## src/rtl/pbl_request_sequencer.sv

```systemverilog
// Purpose : debounces two users' push-buttons, captures each user's switch code on a
//           press and presents pending requests to the access checker in rounds.
// Latency : stable raw key change -> PEND set in DEBOUNCE_CYCLES+3 cycles; a round
//           is HOLD_CYCLES VALID cycles followed by one idle RELEASE cycle.
// Backpressure: none; a press for a user whose request is still pending is
//           discarded and reported on DROP.
//
// Ports:
//   clk, rst       clock and synchronous active-high reset
//   SW0, SW1       raw switches per user: [3:1] authentication code, [0] function bit
//   KEY0, KEY1     raw active-low push-buttons per user (2'b11 = nothing pressed)
//   HH0, HH1       registered request code presented to the access checker
//   B0, B1         registered button pattern presented (idle 2'b11)
//   VALID          high while a request round is presented
//   PEND           pending flags, [0] user 0, [1] user 1
//   DROP           one-cycle pulse when a press is discarded for an already pending user
//
// Build option: define PBL_PAIR_WINDOW_EN to build the WAIT_PAIR state, which holds a
// lone pending request for up to PAIR_WINDOW cycles so both users can be presented
// together. Without it PAIR_WINDOW has no effect and any pending request is presented
// immediately.

module pbl_request_sequencer #(
    parameter int unsigned DEBOUNCE_CYCLES = 16,
    parameter int unsigned HOLD_CYCLES     = 8,
    parameter int unsigned PAIR_WINDOW     = 32
) (
    input  logic       clk,
    input  logic       rst,
    input  logic [3:0] SW0,
    input  logic [3:0] SW1,
    input  logic [1:0] KEY0,
    input  logic [1:0] KEY1,
    output logic [3:0] HH0,
    output logic [3:0] HH1,
    output logic [1:0] B0,
    output logic [1:0] B1,
    output logic       VALID,
    output logic [1:0] PEND,
    output logic [1:0] DROP
);

    typedef enum logic [1:0] {
        ST_IDLE      = 2'd0,
        ST_WAIT_PAIR = 2'd1,
        ST_PRESENT   = 2'd2,
        ST_RELEASE   = 2'd3
    } state_t;

    localparam logic [15:0] DB_LAST   = 16'(DEBOUNCE_CYCLES - 1);
    localparam logic [7:0]  HOLD_LAST = 8'(HOLD_CYCLES - 1);

    // ------------------------------------------------------------------
    // State
    // ------------------------------------------------------------------
    logic [1:0][3:0]  sw_s1_q,    sw_s1_d;
    logic [1:0][3:0]  sw_s2_q,    sw_s2_d;
    logic [1:0][1:0]  key_s1_q,   key_s1_d;
    logic [1:0][1:0]  key_s2_q,   key_s2_d;
    logic [1:0][1:0]  key_last_q, key_last_d;
    logic [1:0][1:0]  deb_q,      deb_d;
    logic [1:0][15:0] db_cnt_q,   db_cnt_d;
    logic [1:0]       press_q,    press_d;

    logic [1:0][3:0]  req_sw_q,   req_sw_d;
    logic [1:0][1:0]  req_key_q,  req_key_d;
    logic [1:0]       pend_q,     pend_d;
    logic [1:0]       drop_q,     drop_d;

    state_t           state_q,    state_d;
    logic [1:0]       pres_q,     pres_d;
    logic [7:0]       hold_cnt_q, hold_cnt_d;
    logic [1:0][3:0]  hh_q,       hh_d;
    logic [1:0][1:0]  b_q,        b_d;
    logic             valid_q,    valid_d;

`ifdef PBL_PAIR_WINDOW_EN
    localparam logic [15:0] PW_LAST = 16'(PAIR_WINDOW - 1);
    logic [15:0]      pair_cnt_q, pair_cnt_d;
`endif

    logic [1:0]       pend_clr;
    logic             launch;

    // ------------------------------------------------------------------
    // Synchronizers and debouncers
    // ------------------------------------------------------------------
    always_comb begin
        sw_s1_d    = {SW1, SW0};
        sw_s2_d    = sw_s1_q;
        key_s1_d   = {KEY1, KEY0};
        key_s2_d   = key_s1_q;
        key_last_d = key_s2_q;
        deb_d      = deb_q;
        db_cnt_d   = db_cnt_q;
        press_d    = 2'b00;
        for (int u = 0; u < 2; u++) begin
            if (key_s2_q[u] == deb_q[u]) begin
                db_cnt_d[u] = 16'd0;
            end else if (key_s2_q[u] != key_last_q[u]) begin
                // A new differing value (or a bounce between two pressed patterns)
                // starts the stability count again; this cycle is the first one.
                db_cnt_d[u] = 16'd1;
            end else if (db_cnt_q[u] == DB_LAST) begin
                deb_d[u]    = key_s2_q[u];
                db_cnt_d[u] = 16'd0;
                // Only leaving the released pattern is a press; releases and
                // pattern changes while held are not events.
                press_d[u]  = (deb_q[u] == 2'b11);
            end else begin
                db_cnt_d[u] = db_cnt_q[u] + 16'd1;
            end
        end
    end

    // ------------------------------------------------------------------
    // Request capture, pending flags and drop reporting
    // ------------------------------------------------------------------
    always_comb begin
        req_sw_d  = req_sw_q;
        req_key_d = req_key_q;
        pend_d    = pend_q & ~pend_clr;
        drop_d    = 2'b00;
        for (int u = 0; u < 2; u++) begin
            if (press_q[u]) begin
                // A press landing in the same cycle its flag is being cleared
                // still counts as a fresh request.
                if (!pend_q[u] || pend_clr[u]) begin
                    req_sw_d[u]  = sw_s2_q[u];
                    req_key_d[u] = deb_q[u];
                    pend_d[u]    = 1'b1;
                end else begin
                    drop_d[u] = 1'b1;
                end
            end
        end
    end

    // ------------------------------------------------------------------
    // Presentation FSM (outputs are loaded on entry to PRESENT and held)
    // ------------------------------------------------------------------
    always_comb begin
        state_d    = state_q;
        pres_d     = pres_q;
        hold_cnt_d = hold_cnt_q;
        hh_d       = hh_q;
        b_d        = b_q;
        valid_d    = valid_q;
        pend_clr   = 2'b00;
        launch     = 1'b0;
`ifdef PBL_PAIR_WINDOW_EN
        pair_cnt_d = pair_cnt_q;
`endif

        case (state_q)
            ST_IDLE: begin
                if (pend_q != 2'b00) begin
`ifdef PBL_PAIR_WINDOW_EN
                    if (pend_q == 2'b11) begin
                        launch = 1'b1;
                    end else begin
                        state_d    = ST_WAIT_PAIR;
                        pair_cnt_d = 16'd0;
                    end
`else
                    launch = 1'b1;
`endif
                end
            end
`ifdef PBL_PAIR_WINDOW_EN
            ST_WAIT_PAIR: begin
                if (pend_q == 2'b11 || pair_cnt_q == PW_LAST) begin
                    launch = 1'b1;
                end else begin
                    pair_cnt_d = pair_cnt_q + 16'd1;
                end
            end
`endif
            ST_PRESENT: begin
                if (hold_cnt_q == HOLD_LAST) begin
                    state_d = ST_RELEASE;
                    valid_d = 1'b0;
                    hh_d    = '0;
                    b_d     = {2'b11, 2'b11};
                end else begin
                    hold_cnt_d = hold_cnt_q + 8'd1;
                end
            end
            ST_RELEASE: begin
                pend_clr = pres_q;
                pres_d   = 2'b00;
                state_d  = ST_IDLE;
            end
            default: begin
                state_d = ST_IDLE;
            end
        endcase

        // The set of users presented is frozen here; later presses wait for
        // the next round.
        if (launch) begin
            state_d    = ST_PRESENT;
            pres_d     = pend_q;
            hold_cnt_d = 8'd0;
            valid_d    = 1'b1;
            for (int u = 0; u < 2; u++) begin
                hh_d[u] = pend_q[u] ? req_sw_q[u]  : 4'b0000;
                b_d[u]  = pend_q[u] ? req_key_q[u] : 2'b11;
            end
        end
    end

    // ------------------------------------------------------------------
    // Registers
    // ------------------------------------------------------------------
    always_ff @(posedge clk) begin
        if (rst) begin
            sw_s1_q    <= '0;
            sw_s2_q    <= '0;
            key_s1_q   <= '1;
            key_s2_q   <= '1;
            key_last_q <= '1;
            deb_q      <= '1;
            db_cnt_q   <= '0;
            press_q    <= 2'b00;
            req_sw_q   <= '0;
            req_key_q  <= '1;
            pend_q     <= 2'b00;
            drop_q     <= 2'b00;
            state_q    <= ST_IDLE;
            pres_q     <= 2'b00;
            hold_cnt_q <= 8'd0;
            hh_q       <= '0;
            b_q        <= '1;
            valid_q    <= 1'b0;
        end else begin
            sw_s1_q    <= sw_s1_d;
            sw_s2_q    <= sw_s2_d;
            key_s1_q   <= key_s1_d;
            key_s2_q   <= key_s2_d;
            key_last_q <= key_last_d;
            deb_q      <= deb_d;
            db_cnt_q   <= db_cnt_d;
            press_q    <= press_d;
            req_sw_q   <= req_sw_d;
            req_key_q  <= req_key_d;
            pend_q     <= pend_d;
            drop_q     <= drop_d;
            state_q    <= state_d;
            pres_q     <= pres_d;
            hold_cnt_q <= hold_cnt_d;
            hh_q       <= hh_d;
            b_q        <= b_d;
            valid_q    <= valid_d;
        end
    end

`ifdef PBL_PAIR_WINDOW_EN
    always_ff @(posedge clk) begin
        if (rst) begin
            pair_cnt_q <= 16'd0;
        end else begin
            pair_cnt_q <= pair_cnt_d;
        end
    end
`else
    // Pairing is not built; PAIR_WINDOW has no effect in this configuration.
    if (PAIR_WINDOW == 0) begin : g_pair_window_unused
    end
`endif

    assign HH0   = hh_q[0];
    assign HH1   = hh_q[1];
    assign B0    = b_q[0];
    assign B1    = b_q[1];
    assign VALID = valid_q;
    assign PEND  = pend_q;
    assign DROP  = drop_q;

endmodule

```

## config.mk

```make
export PLATFORM = asap7
export DESIGN_NAME = pbl_request_sequencer
export DESIGN_NICKNAME = d
export VERILOG_FILES = /design/src/rtl/pbl_request_sequencer.sv
export SDC_FILE = /design/constraint.sdc
export NUM_CORES = 1
export LEC_CHECK = 0
export BUFFER_PORTS_ARGS = -buffer_cell BUFx2_ASAP7_75t_R
export CAP_MARGIN = 25
export CORE_ASPECT_RATIO = 0.8
export CORE_MARGIN = 1.2
export CORE_UTILIZATION = 39
export CORNER = WC
export DETAILED_ROUTE_END_ITERATION = 10
export SYNTH_ARGS = -nofsm -noshare
export SYNTH_HDL_FRONTEND = slang
export SYNTH_SLANG_ARGS = --single-unit
```

## constraint.sdc

```tcl
# times in ps, capacitances in fF
create_clock -name clk -period 1080 [get_ports clk]
set_input_delay 54 -clock clk [delete_from_list [all_inputs] [get_ports clk]]
set_output_delay 54 -clock clk [all_outputs]
set_load 5 [all_outputs]
```

## asap7_excerpts/config.mk

```make
# From asap7/config.mk (excerpt)
# A value set with ?= is a default, which the design's own settings replace.
export DONT_USE_CELLS          = *x1p*_ASAP7* *xp*_ASAP7*
export DONT_USE_CELLS          += SDF* ICG*
export PLACE_DENSITY ?= 0.60
export MIN_ROUTING_LAYER       ?= M2
export MIN_CLK_ROUTING_LAYER   ?= M4
export MAX_ROUTING_LAYER       ?= M7
```

## asap7_excerpts/tech.lef

```lef
# From asap7/lef/asap7_tech_1x_201209.lef (excerpt)
LAYER M2
  TYPE ROUTING ;
  DIRECTION HORIZONTAL ;
  WIDTH 0.018 ;
  PITCH 0.045 0.036 ;
END M2
LAYER M3
  TYPE ROUTING ;
  DIRECTION VERTICAL ;
  PITCH 0.036 ;
  WIDTH 0.018 ;
END M3
LAYER M4
  TYPE ROUTING ;
  DIRECTION HORIZONTAL ;
  PITCH 0.048 ;
  WIDTH 0.024 ;
END M4
LAYER M5
  TYPE ROUTING ;
  DIRECTION VERTICAL ;
  PITCH 0.048 ;
  WIDTH 0.024 ;
END M5
LAYER M6
  TYPE ROUTING ;
  DIRECTION HORIZONTAL ;
  PITCH 0.064 ;
  WIDTH 0.032 ;
END M6
LAYER M7
  TYPE ROUTING ;
  DIRECTION VERTICAL ;
  PITCH 0.064 ;
  WIDTH 0.032 ;
  TYPE ROUTING ;
  DIRECTION VERTICAL ;
END M7
# From asap7/lef/asap7sc7p5t_28_R_1x_220121a.lef (excerpt)
SITE asap7sc7p5t
  CLASS CORE ;
  SIZE 0.054 BY 0.270 ;
END asap7sc7p5t
```

## asap7_excerpts/setRC.tcl

```tcl
# From asap7/setRC.tcl (excerpt)
# kohm/um and fF/um, for estimates until the routed wires are extracted.
set_layer_rc -layer M2 -resistance 4.62311E-02 -capacitance 1.84542E-01
set_layer_rc -layer M3 -resistance 3.63251E-02 -capacitance 1.53955E-01
set_layer_rc -layer M4 -resistance 2.03083E-02 -capacitance 1.89434E-01
set_layer_rc -layer M5 -resistance 1.93005E-02 -capacitance 1.71593E-01
set_layer_rc -layer M6 -resistance 1.18619E-02 -capacitance 1.76146E-01
set_layer_rc -layer M7 -resistance 1.25311E-02 -capacitance 1.47030E-01
set_wire_rc -signal -resistance 3.23151E-02 -capacitance 1.73323E-01
set_wire_rc -clock -resistance 5.13971E-02 -capacitance 1.44549E-01
```

## asap7_excerpts/cells.lib

```liberty
/* Excerpt of the cell library that the flow read, with its values unchanged. It holds, for a
   selection of cell families, the type with the most total area after synthesis (run 1). Some cells
   of the worst setup path after layout (run 1) are included. Delay tables are given for some arcs
   of that path, cut to the rows and columns near its slews and loads. Where several tables fit an
   arc's edges, the slowest sets its delay; tables that set no delay on this path are left out. The
   other tables are samples, cut to their first index points. All files have the units and
   conditions of the first. Other cells, attributes and tables are omitted. */
/* asap7/lib/NLDM/asap7sc7p5t_AO_RVT_SS_nldm_211120.lib.gz */
library (asap7sc7p5t_AO_RVT_SS_nldm_211120) {
  delay_model : table_lookup;
  capacitive_load_unit (1,ff);
  leakage_power_unit : "1pW";
  time_unit : "1ps";
  voltage_unit : "1V";
  nom_temperature : 100;
  nom_voltage : 0.63;
  operating_conditions (PVT_0P63V_100C) {
    process : 1;
    temperature : 100;
    voltage : 0.63;
  }
  cell (AO21x1_ASAP7_75t_R) {
    area : 0.08748;
    leakage_power () {
      value : 1595.57;
    }
    pin (Y) {
      direction : output;
      function : "(A1 * A2) + (B)";
    }
    pin (A1) {
      direction : input;
      capacitance : 0.514506;
    }
    pin (A2) {
      direction : input;
      capacitance : 0.528252;
    }
    pin (B) {
      direction : input;
      capacitance : 0.529141;
    }
  }
}
/* asap7/lib/NLDM/asap7sc7p5t_OA_RVT_SS_nldm_211120.lib.gz */
library (asap7sc7p5t_OA_RVT_SS_nldm_211120) {
  lu_table_template (delay_template_7x7_x1) {
    variable_1 : input_net_transition;
    variable_2 : total_output_net_capacitance;
  }
  cell (OA211x2_ASAP7_75t_R) {
    area : 0.11664;
    pin (Y) {
      direction : output;
      function : "(A1 * B * C) + (A2 * B * C)";
      timing () {
        related_pin : "C";
        timing_sense : positive_unate;
        timing_type : combinational;
        when : "(A1 * A2 * B)";
        cell_fall (delay_template_7x7_x1) {
          index_1 ("20, 40, 80");
          index_2 ("1.44, 2.88, 5.76");
          values ( \
            "60.2558, 66.5479, 76.3532", \
            "67.6786, 73.9354, 83.786", \
            "82.7357, 88.9136, 98.7675" \
          );
        }
      }
    }
    pin (A1) {
      direction : input;
      capacitance : 0.452518;
    }
    pin (A2) {
      direction : input;
      capacitance : 0.481403;
    }
    pin (B) {
      direction : input;
      capacitance : 0.364942;
    }
    pin (C) {
      direction : input;
      capacitance : 0.375156;
    }
  }
}
/* asap7/lib/NLDM/asap7sc7p5t_SEQ_RVT_SS_nldm_220123.lib */
library (asap7sc7p5t_SEQ_RVT_SS_nldm_220123) {
  lu_table_template (delay_template_7x7) {
    variable_1 : input_net_transition;
    variable_2 : total_output_net_capacitance;
  }
  power_lut_template (passive_power_template_7x1) {
    variable_1 : input_transition_time;
  }
  cell (DFFHQNx1_ASAP7_75t_R) {
    area : 0.2916;
    leakage_power () {
      value : 3148.24;
    }
    pin (QN) {
      direction : output;
      function : "IQN";
      timing () {
        related_pin : "CLK";
        timing_sense : non_unate;
        timing_type : rising_edge;
        cell_rise (delay_template_7x7) {
          index_1 ("40, 80");
          index_2 ("11.52, 23.04");
          values ( \
            "160.434, 234.392", \
            "170.79, 244.732" \
          );
        }
      }
    }
    pin (CLK) {
      direction : input;
      capacitance : 0.446638;
      internal_power () {
        when : "(!D * !QN)";
        fall_power (passive_power_template_7x1) {
          index_1 ("5, 10, 20");
          values ( \
            "0.451302, 0.449199, 0.445102" \
          );
        }
      }
    }
    pin (D) {
      direction : input;
      capacitance : 0.524726;
    }
    ff (IQN,IQNN) {
      clocked_on : "CLK";
      next_state : "!D";
    }
  }
}
/* asap7/lib/NLDM/asap7sc7p5t_SIMPLE_RVT_SS_nldm_211120.lib.gz */
library (asap7sc7p5t_SIMPLE_RVT_SS_nldm_211120) {
  lu_table_template (delay_template_7x7_x1) {
    variable_1 : input_net_transition;
    variable_2 : total_output_net_capacitance;
  }
  power_lut_template (power_template_7x7_x1) {
    variable_1 : input_transition_time;
    variable_2 : total_output_net_capacitance;
  }
  cell (AND3x1_ASAP7_75t_R) {
    area : 0.08748;
    leakage_power () {
      value : 1507.8;
    }
    pin (Y) {
      direction : output;
      function : "(A * B * C)";
      timing () {
        related_pin : "C";
        timing_sense : positive_unate;
        timing_type : combinational;
        cell_fall (delay_template_7x7_x1) {
          index_1 ("40, 80");
          index_2 ("2.88, 5.76, 11.52");
          values ( \
            "45.5834, 59.8117, 87.7952", \
            "55.0023, 69.3299, 97.2715" \
          );
        }
      }
    }
    pin (A) {
      direction : input;
      capacitance : 0.548668;
    }
    pin (B) {
      direction : input;
      capacitance : 0.511133;
    }
    pin (C) {
      direction : input;
      capacitance : 0.510343;
    }
  }
  cell (NAND2x1_ASAP7_75t_R) {
    area : 0.08748;
    leakage_power () {
      value : 1019.9;
    }
    pin (Y) {
      direction : output;
      function : "(!A) + (!B)";
      internal_power () {
        related_pin : "B";
        rise_power (power_template_7x7_x1) {
          index_1 ("5, 10");
          index_2 ("0.72, 1.44");
          values ( \
            "0.154834, 0.159677", \
            "0.148475, 0.154539" \
          );
        }
      }
    }
    pin (A) {
      direction : input;
      capacitance : 0.924899;
    }
    pin (B) {
      direction : input;
      capacitance : 0.924444;
    }
  }
  cell (OR3x1_ASAP7_75t_R) {
    area : 0.08748;
    pin (Y) {
      direction : output;
      function : "(A) + (B) + (C)";
      timing () {
        related_pin : "A";
        timing_sense : positive_unate;
        timing_type : combinational;
        cell_fall (delay_template_7x7_x1) {
          index_1 ("40, 80, 160");
          index_2 ("2.88, 5.76, 11.52");
          values ( \
            "63.2867, 78.7947, 107.433", \
            "73.3708, 89.0467, 117.685", \
            "86.6937, 102.781, 132.016" \
          );
        }
      }
    }
    pin (A) {
      direction : input;
      capacitance : 0.549179;
    }
    pin (B) {
      direction : input;
      capacitance : 0.510903;
    }
    pin (C) {
      direction : input;
      capacitance : 0.511424;
    }
  }
  cell (XOR2x2_ASAP7_75t_R) {
    area : 0.16038;
    leakage_power () {
      value : 3291.53;
    }
    pin (Y) {
      direction : output;
      function : "(A * !B) + (!A * B)";
    }
    pin (A) {
      direction : input;
      capacitance : 0.847255;
    }
    pin (B) {
      direction : input;
      capacitance : 0.901156;
    }
  }
}
```

**Word level (Yosys, flattened, before mapping)**

Index checks and enable logic that the tools add are counted.

- Flip-flop bits (word level): 107
- Input port bits: 14
- Logic and storage cells: 120
- Output and inout port bits: 17

- Reduce and logical (&&, ||, !) cells: 26
- Muxes and demuxes: 31
- Bitwise logic cells: 12
- Add/subtract/negate cells: 3
- Equal/unequal tests: 14

Operators with widths:

| operator | count |
|---|---|
| adder 16 x 1 -> 16 bit (second input constant) | 2 |
| equality test 16 x 4 -> 1 bit (second input constant) | 2 |
| 2-to-1 mux 8 bit | 3 |
| 2-to-1 mux 4 bit | 5 |
| OR reduction 4 bit | 4 |
| 2-to-1 mux 1 bit | 15 |
| 2-to-1 mux 2 bit | 7 |
| AND reduction 2 bit | 6 |
| inverter 1 bit | 10 |
| OR reduction 2 bit | 5 |
| adder 8 x 1 -> 8 bit (second input constant) | 1 |
| equality test 2 bit (second input constant) | 4 |
| equality test 8 x 3 -> 1 bit (second input constant) | 1 |
| nonzero test 2 bit | 4 |
| AND reduction 3 bit | 2 |
| equality test 2 bit | 2 |
| inequality test 2 bit | 2 |
| inequality test 2 bit (second input constant) | 2 |
| one-hot mux 2 bit (2 select lines) | 1 |
| inequality test 3 bit (second input constant) | 1 |
| bitwise AND 2 bit | 1 |
| zero test 1 bit | 2 |
| zero test 2 bit | 1 |
| logical OR 1 bit | 2 |
| inverter 2 bit | 1 |

**Longest topological paths before layout**

Gate-level depths: netlist (run 1).

- Depth after elaboration: 6
- Depth in mapped cells: 7
- Gate-level depth less buffers: 4

**Worst setup path after synthesis (run 1)**

No wires, ideal clock.

- Kind: register to register
- Start: register db_cnt_q[0] (netlist name)
- End: register db_cnt_q[14] (netlist name)
- Setup time: 27.5 ps
- Arrival: 383.0 ps
- Data required time: 1052.5 ps
- Buffers on the path: 1
- Period minus slack after synthesis: 410.6 ps
- Path slack: 669.4 ps
- Cell stages (with the launch flop): 6
- Cells stage by stage: DFFHQNx1 OR5x1 BUFx6f OR5x1 XOR2x2 AND2x4

- Word-level cells in the longest chain between the ends: 2
- Elaborated cells between the ends (all ways): 3
- Those cells by class: add/sub (1); eq/ne (1); reduce/logical (1)

Ends and longest elaborated chain:

| what | line | source |
|---|---|---|
| start, declared | 62 | `logic [1:0][15:0] db_cnt_q, db_cnt_d;` |
| start signal, assigned | 243 | `db_cnt_q <= db_cnt_d;` |
| parallel branches: the longest is 2 deep, another holds adder 16 x 1 -> 16 bit | - |  |

Several ways; the timed one is not identified.
A chain may end at the register's enable or synchronous reset.

**Worst setup path in the final report (run 1)**

- Start: register state_q[1]
- End: register hold_cnt_q[6]

- Word-level cells in the longest chain between the ends: 3
- Elaborated cells between the ends (all ways): 5
- Those cells by class: eq/ne (1); mux (1); reduce/logical (3)

Ends and longest elaborated chain:

| what | line | source |
|---|---|---|
| start, declared | 70 | `state_t state_q, state_d;` |
| start signal, assigned | 249 | `state_q <= state_d;` |
| zero test 2 bit | 155 | `case (state_q)` |
| 2-to-1 mux 1 bit | 155 |  |
| OR reduction 2 bit (no line) | - |  |
| end signal, assigned | 251 | `hold_cnt_q <= hold_cnt_d;` |
| end, declared | 72 | `logic [7:0] hold_cnt_q, hold_cnt_d;` |

Several ways; a longest one is shown, not always the timed one.

**Cells and area after synthesis (run 1), for the excerpt's cell types**

Cells by type:

| library cell | count | area (um2) |
|---|---|---|
| DFFHQNx1 | 107 | 31.201 |
| NAND2x1 | 49 | 4.287 |
| XOR2x2 | 18 | 2.887 |
| AND3x1 | 32 | 2.799 |
| AO21x1 | 28 | 2.449 |
| OA211x2 | 18 | 2.100 |
| OR3x1 | 22 | 1.925 |
| types not in the excerpt (24) | 196 | 18.035 |
| all cells | 470 | 65.683 |

**Worst setup path after layout (run 1), arc by arc**

Extracted parasitics: loads include the wires, and delays are computed at the effective capacitance, not at the whole load.

- Kind: register to register
- Launch clock arrival: 97.9 ps

Arcs:

| library cell | arc | edges | input wire delay (ps) | slew at the input (ps) | fanout | output load (fF) | arc delay (ps) |
|---|---|---|---|---|---|---|---|
| DFFHQNx1 | CLK to QN | rise to rise | 0.0 | 45.7 | 18 | 12.83 | 169.6 |
| INVx1 | A to Y | rise to fall | 0.9 | 202.0 | 4 | 2.72 | 63.8 |
| OR3x1 | A to Y | fall to fall | 0.1 | 73.0 | 6 | 3.54 | 75.0 |
| AND3x1 | C to Y | fall to fall | 0.2 | 49.0 | 9 | 5.70 | 61.3 |
| OA211x2 | C to Y | fall to fall | 0.8 | 66.4 | 1 | 0.63 | 74.1 |

- Arrival: 543.7 ps
- Data required time: 1176.4 ps
- Path slack: 632.7 ps

==> qor.csv, run 1 <==
stage,metric,value,unit
status,run status,"finished, final reports clean",
sta,final setup vio count,0,
drt,DRC viols,0,
run,max_cap viols,0,
critical_path,R2R cell count,4,
synth,Ys Warns,1,
sta,post-route clock period utilization,0.4142,
critical_path,FF-to-FF setup slack,633,ps
die,Core Footprint,163.5,um2
global_routing,largest net degree at the start of global routing,41,
critical_path,Worst EP required,1176,ps
sta,Slew @ Worst Pin,244.9,ps
critical_path,crit path DAT,544,ps
critical_path,CP startpoint kind,flop,
sta,hold violation total from the final report,0,
synth,syn_area_per_cell,0.1398,um2
clock_network,Clock Root Buffer,BUFx4,
placed_design,Setup WS pre-CTS,638.0,ps
global_routing,first-pass GRT wire length,1581,um
power,combinational share of power,0.042,
synth,synthesized flop and latch total,107,
synth,sequential fraction of the synthesis area,0.4750,
placed_design,Port Buf Inserts,30,
sta,RSZ-0062 raised after global routing,no,
power,clock share of power,0.368,
synth,synthesized cell area,65.68,um2
synth,Post-Synthesis Cells,470,
synth,Netlist cell types,31,
clock_network,"Reg clk slew, reported paths",46,ps
sta,relative slew slack,0.2347,
critical_path,endpoint class of the critical path,flop,
critical_path,Critical-path top delay cell,DFFHQNx1,
die,die area,236.8,um2
clock_network,Worst-Skew Late Latency,100,ps
clock_network,CTS Buf Count,9,
critical_path,Worst path top cell family by delay,flip-flops,
die,# rows,42,
critical_path,FF-to-FF End,hold_cnt_q[6]$_SDFFE_PP0P_,
drt,final WL,945,um
clock_network,Setup Buffers After CTS,0,
critical_path,crit path kind,flop to flop,
sta,final worst slack,632.7,ps
power,sequential cell fraction of total power,0.590,
die,die height,14.01,um
hold_path,hold path start,SW0[1],
hold_path,Hold Path End,sw_s1_q[1]$_SDFF_PP0_,
critical_path,max incr delay on CP,170,ps
finish,FF/Latch Area,31.20,um2
drt,1st-iter DRT viols,79,
synth,Synth Flop Type,DFFHQNx1,
hold_path,Hold Crit Class,input port to flop,
power,Power Internal,123.0,uW
finish,antenna cells,0,
finish,multi-input combinational cell area,30.62,um2
drt,vias per inst,6.412,
critical_path,Critical path buffers and inverters,1,
sta,final setup TNS,0,ps
die,die width,16.91,um
finish,Layout Nets,517,
placed_design,Final Wtd Congestion,0.5135,
synth,post-synthesis async set-or-reset flop share,0,
power,VDD IR max,1.010,mV
clock_network,PostCTS Resize Cnt,0,
global_routing,gr ovfl total,0,
drt,routed length per placed instance,1.596,um
finish,filler instances,780,
sta,skew final,8.353,ps
critical_path,"Cell Chain, Critical Path",INVx1 > OR3x1 > AND3x1 > OA211x2,
clock_network,H-tree Lvls,3,
drt,Routed Antenna Nets,0,
placed_design,DP Wirelength,670.2,um
clock_network,TritonCTS clock tree,done,
drt,drt pass-1 iters,3,
synth,post-synth net total,484,
hold_path,hold path cells,3,
sta,crit path time final,447.3,ps
clock_network,clk buf depth,2,
die,I/O Pins,31,
finish,Area growth syn-to-layout,9.678,%
finish,layout cell share with drive strength beyond 1,0.3287,
power,Net Switching,34.54,uW
power,Switching Share,0.2179,
power,Power Dens Cells,2200,nW/um2
critical_path,Crit Path Max Fanout,18,
critical_path,Reg-to-Reg Start,state_q[1]$_SDFFE_PP0P_,
sta,Slew Limit Fails,0,
sta,Max Freq,2236,MHz
global_routing,total track usage,0.05044,
die,Initial Utilization,0.4017,
power,Leak,927.7,nW
global_routing,vias in the first global route,3620,
clock_network,Sink Count,107,
drt,DR vias,3796,
[metrics by stage]
| stage | total power, mW | utilization | hold slack, ps | instance area [um2] | instances |
|---|---|---|---|---|---|
| after floorplan | 0.1024 | - | 63.63 | 65.68 | 470 |
| after CTS | 0.1595 | 0.4375 | 0.2373 | 71.53 | 585 |
| after detailed placement | 0.1032 | 0.4162 | 68.24 | 68.04 | 554 |
| after global placement | 0.1032 | 0.4162 | 67.63 | 68.04 | 554 |
| final | 0.1585 | 0.4406 | 7.461 | 72.04 | 592 |
| after global routing | 0.1628 | 0.4406 | 0.05457 | 72.04 | 592 |
[synth_stat cells, drive strengths merged (2+ instances only)]
master | instances | area share
DFFHQN | 107 | 0.48
NAND2 | 49 | 0.065
INV | 34 | 0.023
AND3 | 33 | 0.044
BUF | 31 | 0.036
AO21 | 28 | 0.037
AND2 | 27 | 0.037
OR3 | 22 | 0.029
OA211 | 18 | 0.032
XOR2 | 18 | 0.044
OR2 | 16 | 0.022
AOI21 | 15 | 0.027
NOR2 | 13 | 0.017
OAI21 | 13 | 0.023
OR4 | 11 | 0.018
AND4 | 8 | 0.012
XNOR2 | 6 | 0.015
OA21 | 5 | 0.0078
OR5 | 5 | 0.0089
AND5 | 4 | 0.0071
NAND3 | 3 | 0.0073
AO211 | 2 | 0.0071
[metal layers]
metal  routed length, um  vias up  global-route usage
M1                     -     1641                   -
M2                   450     2026              0.1211
M3                   415      106             0.08903
M4                    57       23             0.02471
M5                    22        0             0.01337
M6                     0        0                   0
M7                     0        -                   0
[worst reg2reg max path, stage by stage, from the launching register on]
cell and delay, ps:
DFFHQNx1 170, INVx1 65, OR3x1 75, AND3x1 61
OA211x2 75
[cells by family after synthesis]
group	synth area share
flops	0.4750
xor+xnor	0.05860
buf+inv	0.05882
compound gates	0.1372
simple gates	0.2704
[repair_timing]
item                                   in CTS  in global routing
endpoints found under the hold margin      12                  7
setup endpoints to repair                   0                  0
hold buffers                               15                  7
[placed cells by master, fill, tap and decap left out, types with 6 or more instances in the layout]
cell type,synthesis,layout
DFFHQNx1,107,107
BUFx2,28,53
NAND2x1,49,49
INVx1,33,32
AND3x1,32,32
AO21x1,28,28
AND2x2,26,26
OR3x1,22,22
XOR2x2,18,18
OA211x2,18,18
OR2x2,15,15
AOI21x1,15,15
OAI21x1,13,13
NOR2x1,13,13
OR4x1,9,9
BUFx4,0,9
AND4x1,8,8
XNOR2x2,6,6
[state kept, by name, indices dropped and copies added, names as in the netlist, 4 cells and up]
register and flops:
req_key_q 4, key_last_q 4, HH1 4, req_sw_q 8, key_last_d 4, sw_s1_q 8
hold_cnt_q 8, deb_q 4, key_s1_q 4, sw_s2_q 8, HH0 4, db_cnt_q 32
[final cells by class]
cell class              instances  area share
well taps                      84     0.03400
flip-flops and latches        107      0.4331
clock inverters                 4    0.008703
multi-input cells             298      0.4250
repair buffers                 53     0.05363
clock buffers                  12     0.02449
inverters                      34     0.02105
[power groups by stage]
stage | logic (mW) | registers [mW] | clock network [mW]
2_1_floorplan | 0.00496 | 0.0974 | 0
3_3_place_gp | 0.00569 | 0.0975 | 0
3_5_place_dp | 0.00573 | 0.0975 | 0
4_1_cts | 0.00646 | 0.0935 | 0.0595
5_1_grt | 0.00711 | 0.0936 | 0.0621
6_report | 0.00673 | 0.0935 | 0.0583
[how the worst max path moves through the flow]
stage / startpoint / endpoint / slack, ps / cells after the start
2_1_floorplan: db_cnt_q[0]$_SDFF_PP0_ / db_cnt_q[14]$_SDFF_PP0_ / 669 / 5
3_3_place_gp: state_q[1]$_SDFFE_PP0P_ / hold_cnt_q[6]$_SDFFE_PP0P_ / 650 / 4
3_5_place_dp: state_q[1]$_SDFFE_PP0P_ / hold_cnt_q[6]$_SDFFE_PP0P_ / 638 / 4
4_1_cts: state_q[1]$_SDFFE_PP0P_ / hold_cnt_q[6]$_SDFFE_PP0P_ / 632 / 4
5_1_grt: state_q[1]$_SDFFE_PP0P_ / hold_cnt_q[6]$_SDFFE_PP0P_ / 615 / 4
6_report: state_q[1]$_SDFFE_PP0P_ / hold_cnt_q[6]$_SDFFE_PP0P_ / 633 / 4
Power figures use the tool's default switching activity.
==> run 2, diff against run 1 <==
==> constraint.sdc (replaced) <==
# times in ps, capacitances in fF
create_clock -name clk -period 370 [get_ports clk]
set_input_delay 18.5 -clock clk [delete_from_list [all_inputs] [get_ports clk]]
set_output_delay 18.5 -clock clk [all_outputs]
set_load 5 [all_outputs]
==> qor.csv, run 2 (synthesis results as in run 1) <==
stage,metric,value,unit,change
drt,DRC viols,0,,unchanged
critical_path,CP startpoint kind,flop,,
sta,worst hold slack,16.59,ps,+9.132 ps
die,I/O Pins,31,,unchanged
critical_path,crit path kind,flop to flop,,
power,Pwr Total,487.2,uW,+210%
hold_path,hold path start,SW0[1],,
drt,Routed Antenna Nets,0,,unchanged
sta,Slew Limit Fails,0,,unchanged
critical_path,crit path DAT,457,ps,-87 ps
finish,fin cells,679,,+15%
clock_network,Sink Count,107,,unchanged
global_routing,first-pass GRT wire length,1712,um,+8.3%
sta,RSZ-0062 raised after global routing,yes,,
drt,final WL,1001,um,+5.9%
clock_network,"Reg clk slew, reported paths",52,ps,+6 ps
finish,"commonest non-fill, non-tap cell in the layout",BUFx2,,
drt,M3 WL,467,um,+13%
hold_path,hold path cells,5,,+2
placed_design,Setup WS pre-CTS,-0.4292,ps,-638.4 ps
drt,top sig layer,M5,,
critical_path,Worst EP required,453,ps,-724 ps
clock_network,clk buf depth,2,,unchanged
clock_network,Worst-Skew Late Latency,102,ps,+2 ps
clock_network,TritonCTS clock tree,done,,
die,# rows,42,,unchanged
clock_network,Clock Root Buffer,BUFx4,,
power,Power Dens Cells,6105,nW/um2,+180%
critical_path,endpoint class of the critical path,flop,,
finish,antenna cells,0,,unchanged
power,Leak,1082,nW,+17%
global_routing,vias in the first global route,3936,,+8.7%
status,run status,"complete, but fails checks",,
hold_path,Hold Crit Class,input port to flop,,
status,failing checks,negative setup slack,,
global_routing,gr ovfl total,0,,unchanged
critical_path,FF-to-FF setup slack,-4,ps,-637 ps
power,combinational share of power,0.048,,+0.006
drt,drt pass-1 iters,4,,+1
finish,Biggest register,db_cnt_q,,
clock_network,H-tree Lvls,3,,unchanged
critical_path,Reg-to-Reg Start,db_cnt_q[1]$_SDFF_PP0_,,
finish,max reg flops,32,,unchanged
die,die width,16.91,um,unchanged
finish,layout cell share with drive strength beyond 1,0.4319,,+0.1032
sta,skew final,9.908,ps,+1.556 ps
die,die area,236.8,um2,unchanged
die,Initial Utilization,0.4017,,unchanged
finish,Layout Nets,604,,+17%
finish,Area growth syn-to-layout,21.51,%,
power,Power Internal,371.4,uW,+200%
placed_design,DP Wirelength,710.6,um,+6.0%
hold_path,Hold Path End,sw_s1_q[1]$_SDFF_PP0_,,
critical_path,FF-to-FF End,db_cnt_q[14]$_SDFF_PP0_,,
power,VDD IR max,3.361,mV,+230%
die,die height,14.01,um,unchanged
drt,DR vias,4152,,+9.4%
clock_network,CTS Buf Count,9,,unchanged
global_routing,total track usage,0.05425,,+0.003810
sta,Slew @ Worst Pin,248.6,ps,+3.646 ps
drt,routed length per placed instance,1.474,um,-7.6%
critical_path,Crit Path Max Fanout,4,,-14
power,sequential cell fraction of total power,0.558,,-0.032
drt,vias per inst,6.115,,-4.6%
sta,final worst slack,-4.492,ps,-637.2 ps
sta,crit path time final,374.5,ps,-72.82 ps
sta,post-route clock period utilization,1.012,,+0.5980
sta,final setup vio count,1,,+1
run,max_cap viols,0,,unchanged
power,Net Switching,114.7,uW,+230%
drt,M2 wire length,453,um,+0.67%
power,clock share of power,0.394,,+0.026
sta,Max Freq,2670,MHz,+19%
critical_path,R2R cell count,4,,unchanged
drt,M4 routed WL,57,um,unchanged
placed_design,Final Wtd Congestion,0.5470,,+6.5%
placed_design,Port Buf Inserts,30,,unchanged
sta,relative slew slack,0.2233,,-0.01139
power,Switching Share,0.2354,,+0.01750
sta,hold violation total from the final report,0,,unchanged
drt,1st-iter DRT viols,103,,+30%
finish,most frequent cells in the layout,"BUFx2, DFFHQNx1, NAND2x1, AND3x1, INVx1",,
global_routing,largest net degree at the start of global routing,34,,-17%
placed_design,post-placement cell count,614,,+11%
die,Core Footprint,163.5,um2,unchanged
finish,filler instances,815,,+4.5%
-- run 2: changes by cell type in the layout (fill, tap and decap cells not counted), sizes merged --
cell and delta:
BUF +85, CKINVDC +4, INV -3, OA211 +1
-- run 2: through the flow --
stage,setup TNS (ps),instance area (um2),utilization
3_3_place_gp,0,72.58,0.4439
3_5_place_dp,-0.4292,72.58,0.4439
2_1_floorplan,-68.80,65.79,-
4_1_cts,-4.432,79.15,0.4841
6_report,-4.492,79.81,0.4881
5_1_grt,-44.67,79.81,0.4881
-- run 2: power groups by stage --
| stage | logic (mW) | clock network (mW) | registers, mW |
|---|---|---|---|
| 3_3_place_gp | 0.0177 | 0 | 0.283 |
| 4_1_cts | 0.0230 | 0.196 | 0.272 |
| 5_1_grt | 0.0248 | 0.204 | 0.272 |
| 6_report | 0.0235 | 0.192 | 0.272 |
| 3_5_place_dp | 0.0177 | 0 | 0.283 |
| 2_1_floorplan | 0.0134 | 0 | 0.284 |
-- run 2: per-layer routing --
metal | vias up | global-route usage
M5 | 0 | 0.01475
M4 | 22 | 0.02040
M2 | 2182 | 0.1278
M3 | 130 | 0.1024
M7 | - | 0
M6 | 0 | 0
M1 | 1818 | -
-- run 2: cell type report --
| type | count | area [um2] | share of cell area |
|---|---|---|---|
| Timing Repair Buffer | 139 | 10.35 | 0.1297 |
| Multi-Input combinational cell | 299 | 30.75 | 0.3853 |
| Sequential cell | 107 | 31.20 | 0.3909 |
| Tap cell | 84 | 2.449 | 0.03069 |
| Clock buffer | 11 | 1.793 | 0.02247 |
| Clock inverter | 5 | 1.720 | 0.02156 |
| Inverter | 34 | 1.545 | 0.01936 |
-- run 2: worst max path at each step --
| stage | startpoint | end | slack (ps) | cells past startpoint |
|---|---|---|---|---|
| 6_report | db_cnt_q[1]$_SDFF_PP0_ | db_cnt_q[14]$_SDFF_PP0_ | -4 | 4 |
| 5_1_grt | db_cnt_q[1]$_SDFF_PP0_ | db_cnt_q[14]$_SDFF_PP0_ | -13 | 4 |
| 4_1_cts | db_cnt_q[2]$_SDFF_PP0_ | db_cnt_q[14]$_SDFF_PP0_ | -3 | 4 |
| 3_5_place_dp | db_cnt_q[2]$_SDFF_PP0_ | db_cnt_q[8]$_SDFF_PP0_ | -0.4 | 5 |
| 3_3_place_gp | db_cnt_q[2]$_SDFF_PP0_ | db_cnt_q[8]$_SDFF_PP0_ | 2 | 5 |
| 2_1_floorplan | db_cnt_q[0]$_SDFF_PP0_ | db_cnt_q[14]$_SDFF_PP0_ | -36 | 5 |
-- run 2: worst max-delay path, cell delays in order, from the launching register on --
cell and delay (ps):
DFFHQNx1 89, OR5x1 87, OR5x1 96, XOR2x2 60, AND2x4 26
-- run 2: timing repair --
item | CTS | global route
endpoints found under the setup margin | 10 | 14
hold buffers | 38 | 0
pin swaps | 2 | 5
hold endpoints to repair | 15 | 0
setup buffers | 2 | 8
gates cloned | 1 | 0
gates resized for setup | 2 | 3
==> run 3, diff against run 2 <==
--- a/config.mk
+++ b/config.mk
@@ -12,6 +12,8 @@
 export CORE_UTILIZATION = 39
 export CORNER = WC
 export DETAILED_ROUTE_END_ITERATION = 10
+export SKIP_CTS_REPAIR_TIMING = 1
 export SYNTH_ARGS = -nofsm -noshare
 export SYNTH_HDL_FRONTEND = slang
 export SYNTH_SLANG_ARGS = --single-unit
+export TNS_END_PERCENT = 20
==> qor.csv, run 3 (synthesis results as in run 1) <==
stage,metric,value,unit,change
die,die area,236.8,um2,unchanged
drt,vias per inst,6.101,,-0.23%
global_routing,M3 usage,0.09648,,-0.005910
sta,Slew Limit Fails,0,,unchanged
sta,Max Freq,2679,MHz,+0.32%
power,clock share of power,0.369,,-0.025
global_routing,vias in the first global route,3809,,-3.2%
power,Power Internal,351.0,uW,-5.5%
clock_network,H-tree Lvls,3,,unchanged
critical_path,Crit Path Max Fanout,4,,unchanged
die,# rows,42,,unchanged
die,Core Footprint,163.5,um2,unchanged
clock_network,Worst-Skew Late Latency,102,ps,about the same
drt,1st-iter DRT viols,66,,-36%
sta,final setup TNS,-6.119,ps,-1.628 ps
sta,final worst slack,-3.286,ps,+1.206 ps
power,Net Switching,114.9,uW,+0.20%
critical_path,Worst EP required,451,ps,-2 ps
drt,Routed Antenna Nets,0,,unchanged
finish,Area growth syn-to-layout,20.36,%,
finish,antenna cells,0,,unchanged
placed_design,Final Wtd Congestion,0.5467,,about the same
die,die width,16.91,um,unchanged
status,run status,"complete, but fails checks",,
power,Pwr Total,467.0,uW,-4.2%
critical_path,crit path kind,flop to flop,,
die,Initial Utilization,0.4017,,unchanged
finish,Layout Nets,600,,-0.66%
sta,hold violation total from the final report,0,,unchanged
sta,post-route clock period utilization,1.009,,-0.003258
drt,drt pass-1 iters,4,,unchanged
global_routing,total track usage,0.05240,,-0.001849
global_routing,largest net degree at the start of global routing,34,,unchanged
global_routing,gr busiest metal,M2,,
power,Leak,1074,nW,-0.76%
power,Switching Share,0.2461,,+0.01069
global_routing,global routing usage on M4,0.01990,,-0.0004976
clock_network,"Reg clk slew, reported paths",51,ps,about the same
global_routing,M2 usage in global routing,0.1257,,-0.002092
power,combinational share of power,0.049,,about the same
critical_path,crit path DAT,454,ps,-3 ps
critical_path,R2R cell count,4,,unchanged
die,I/O Pins,31,,unchanged
sta,RSZ-0062 raised after global routing,yes,,
global_routing,gr ovfl total,0,,unchanged
hold_path,Hold Crit Class,input port to flop,,
status,failing checks,negative setup slack,,
finish,layout cell share with drive strength beyond 1,0.4315,,-0.0004607
sta,relative slew slack,0.2093,,-0.01402
drt,routed length per placed instance,1.514,um,+2.7%
placed_design,DP Wirelength,738.5,um,+3.9%
power,sequential cell fraction of total power,0.582,,+0.024
sta,crit path time final,373.3,ps,-1.206 ps
clock_network,clk buf depth,2,,unchanged
placed_design,Setup WS pre-CTS,0.1945,ps,+0.6237 ps
drt,DR vias,4118,,-0.82%
finish,fin cells,675,,-0.59%
sta,final setup vio count,2,,+1
finish,"commonest non-fill, non-tap cell in the layout",BUFx2,,
finish,max reg flops,32,,unchanged
critical_path,CP startpoint kind,flop,,
drt,final WL,1022,um,+2.1%
placed_design,post-placement cell count,617,,+0.49%
critical_path,endpoint class of the critical path,flop,,
placed_design,Port Buf Inserts,30,,unchanged
clock_network,TritonCTS clock tree,done,,
power,Power Dens Cells,5907,nW/um2,-3.2%
hold_path,hold path cells,5,,unchanged
run,max_cap viols,0,,unchanged
die,die height,14.01,um,unchanged
clock_network,Sink Count,107,,unchanged
finish,most frequent cells in the layout,"BUFx2, DFFHQNx1, NAND2x1, AND3x1, INVx1",,
drt,DRC viols,0,,unchanged
sta,Slew @ Worst Pin,253.0,ps,+4.487 ps
sta,skew final,10.84,ps,+0.9292 ps
clock_network,CTS Buf Count,9,,unchanged
clock_network,Clock Root Buffer,BUFx4,,
power,VDD IR max,2.817,mV,-16%
global_routing,first-pass GRT wire length,1650,um,-3.6%
finish,"Core Util, Final",0.4835,,-0.004637
finish,Biggest register,db_cnt_q,,
## run 3: worst paths after layout
| path | end | from | slack [ps] |
|---|---|---|---|
| setup / recovery | db_cnt_q[14]$_SDFF_PP0_ | db_cnt_q[2]$_SDFF_PP0_ | -3 |
| hold / removal | sw_s1_q[6]$_SDFF_PP0_ | SW1[2] | 18 |
| setup reg to reg | db_cnt_q[14]$_SDFF_PP0_ | db_cnt_q[2]$_SDFF_PP0_ | -3 |
| hold reg to reg | key_last_d[2]$_SDFF_PP1_ | key_s1_q[2]$_SDFF_PP1_ | 64 |
## run 3: per-layer routing
layer	wire length [um]	up-vias
M1	-	1807
M2	470	2188
M3	476	103
M4	51	20
M5	24	0
M6	0	0
M7	0	-
## run 3: stage by stage
| step | hold slack [ps] | cell area [um2] |
|---|---|---|
| floorplan | 28.13 | 65.68 |
| global route | 10.30 | 79.05 |
| CTS | -65.73 | 75.80 |
| finish | 18.06 | 79.05 |
| global placement | 54.28 | 72.86 |
| detailed placement | 54.12 | 72.86 |
## run 3: final cells by class
type	instances	area [um2]
Clock buffer	10	1.356
Clock inverter	6	1.589
Fill cell	795	84.45
Inverter	34	1.545
Multi-Input combinational cell	298	30.66
Sequential cell	107	31.20
Tap cell	84	2.449
Timing Repair Buffer	136	10.25
## run 3: worst max-delay path, stage by stage (launching register included)
cell and delay (ps):
DFFHQNx1 88, OR5x1 87, OR5x1 95, XOR2x2 59, AND2x4 26
## run 3: power groups by stage
stage / Combinational [mW] / Sequential [mW] / Clock [mW]
after floorplan: 0.0134 / 0.284 / 0
after global placement: 0.0176 / 0.283 / 0
after detailed placement: 0.0177 / 0.283 / 0
after CTS: 0.0178 / 0.272 / 0.176
after global routing: 0.0242 / 0.272 / 0.183
final: 0.0231 / 0.272 / 0.172
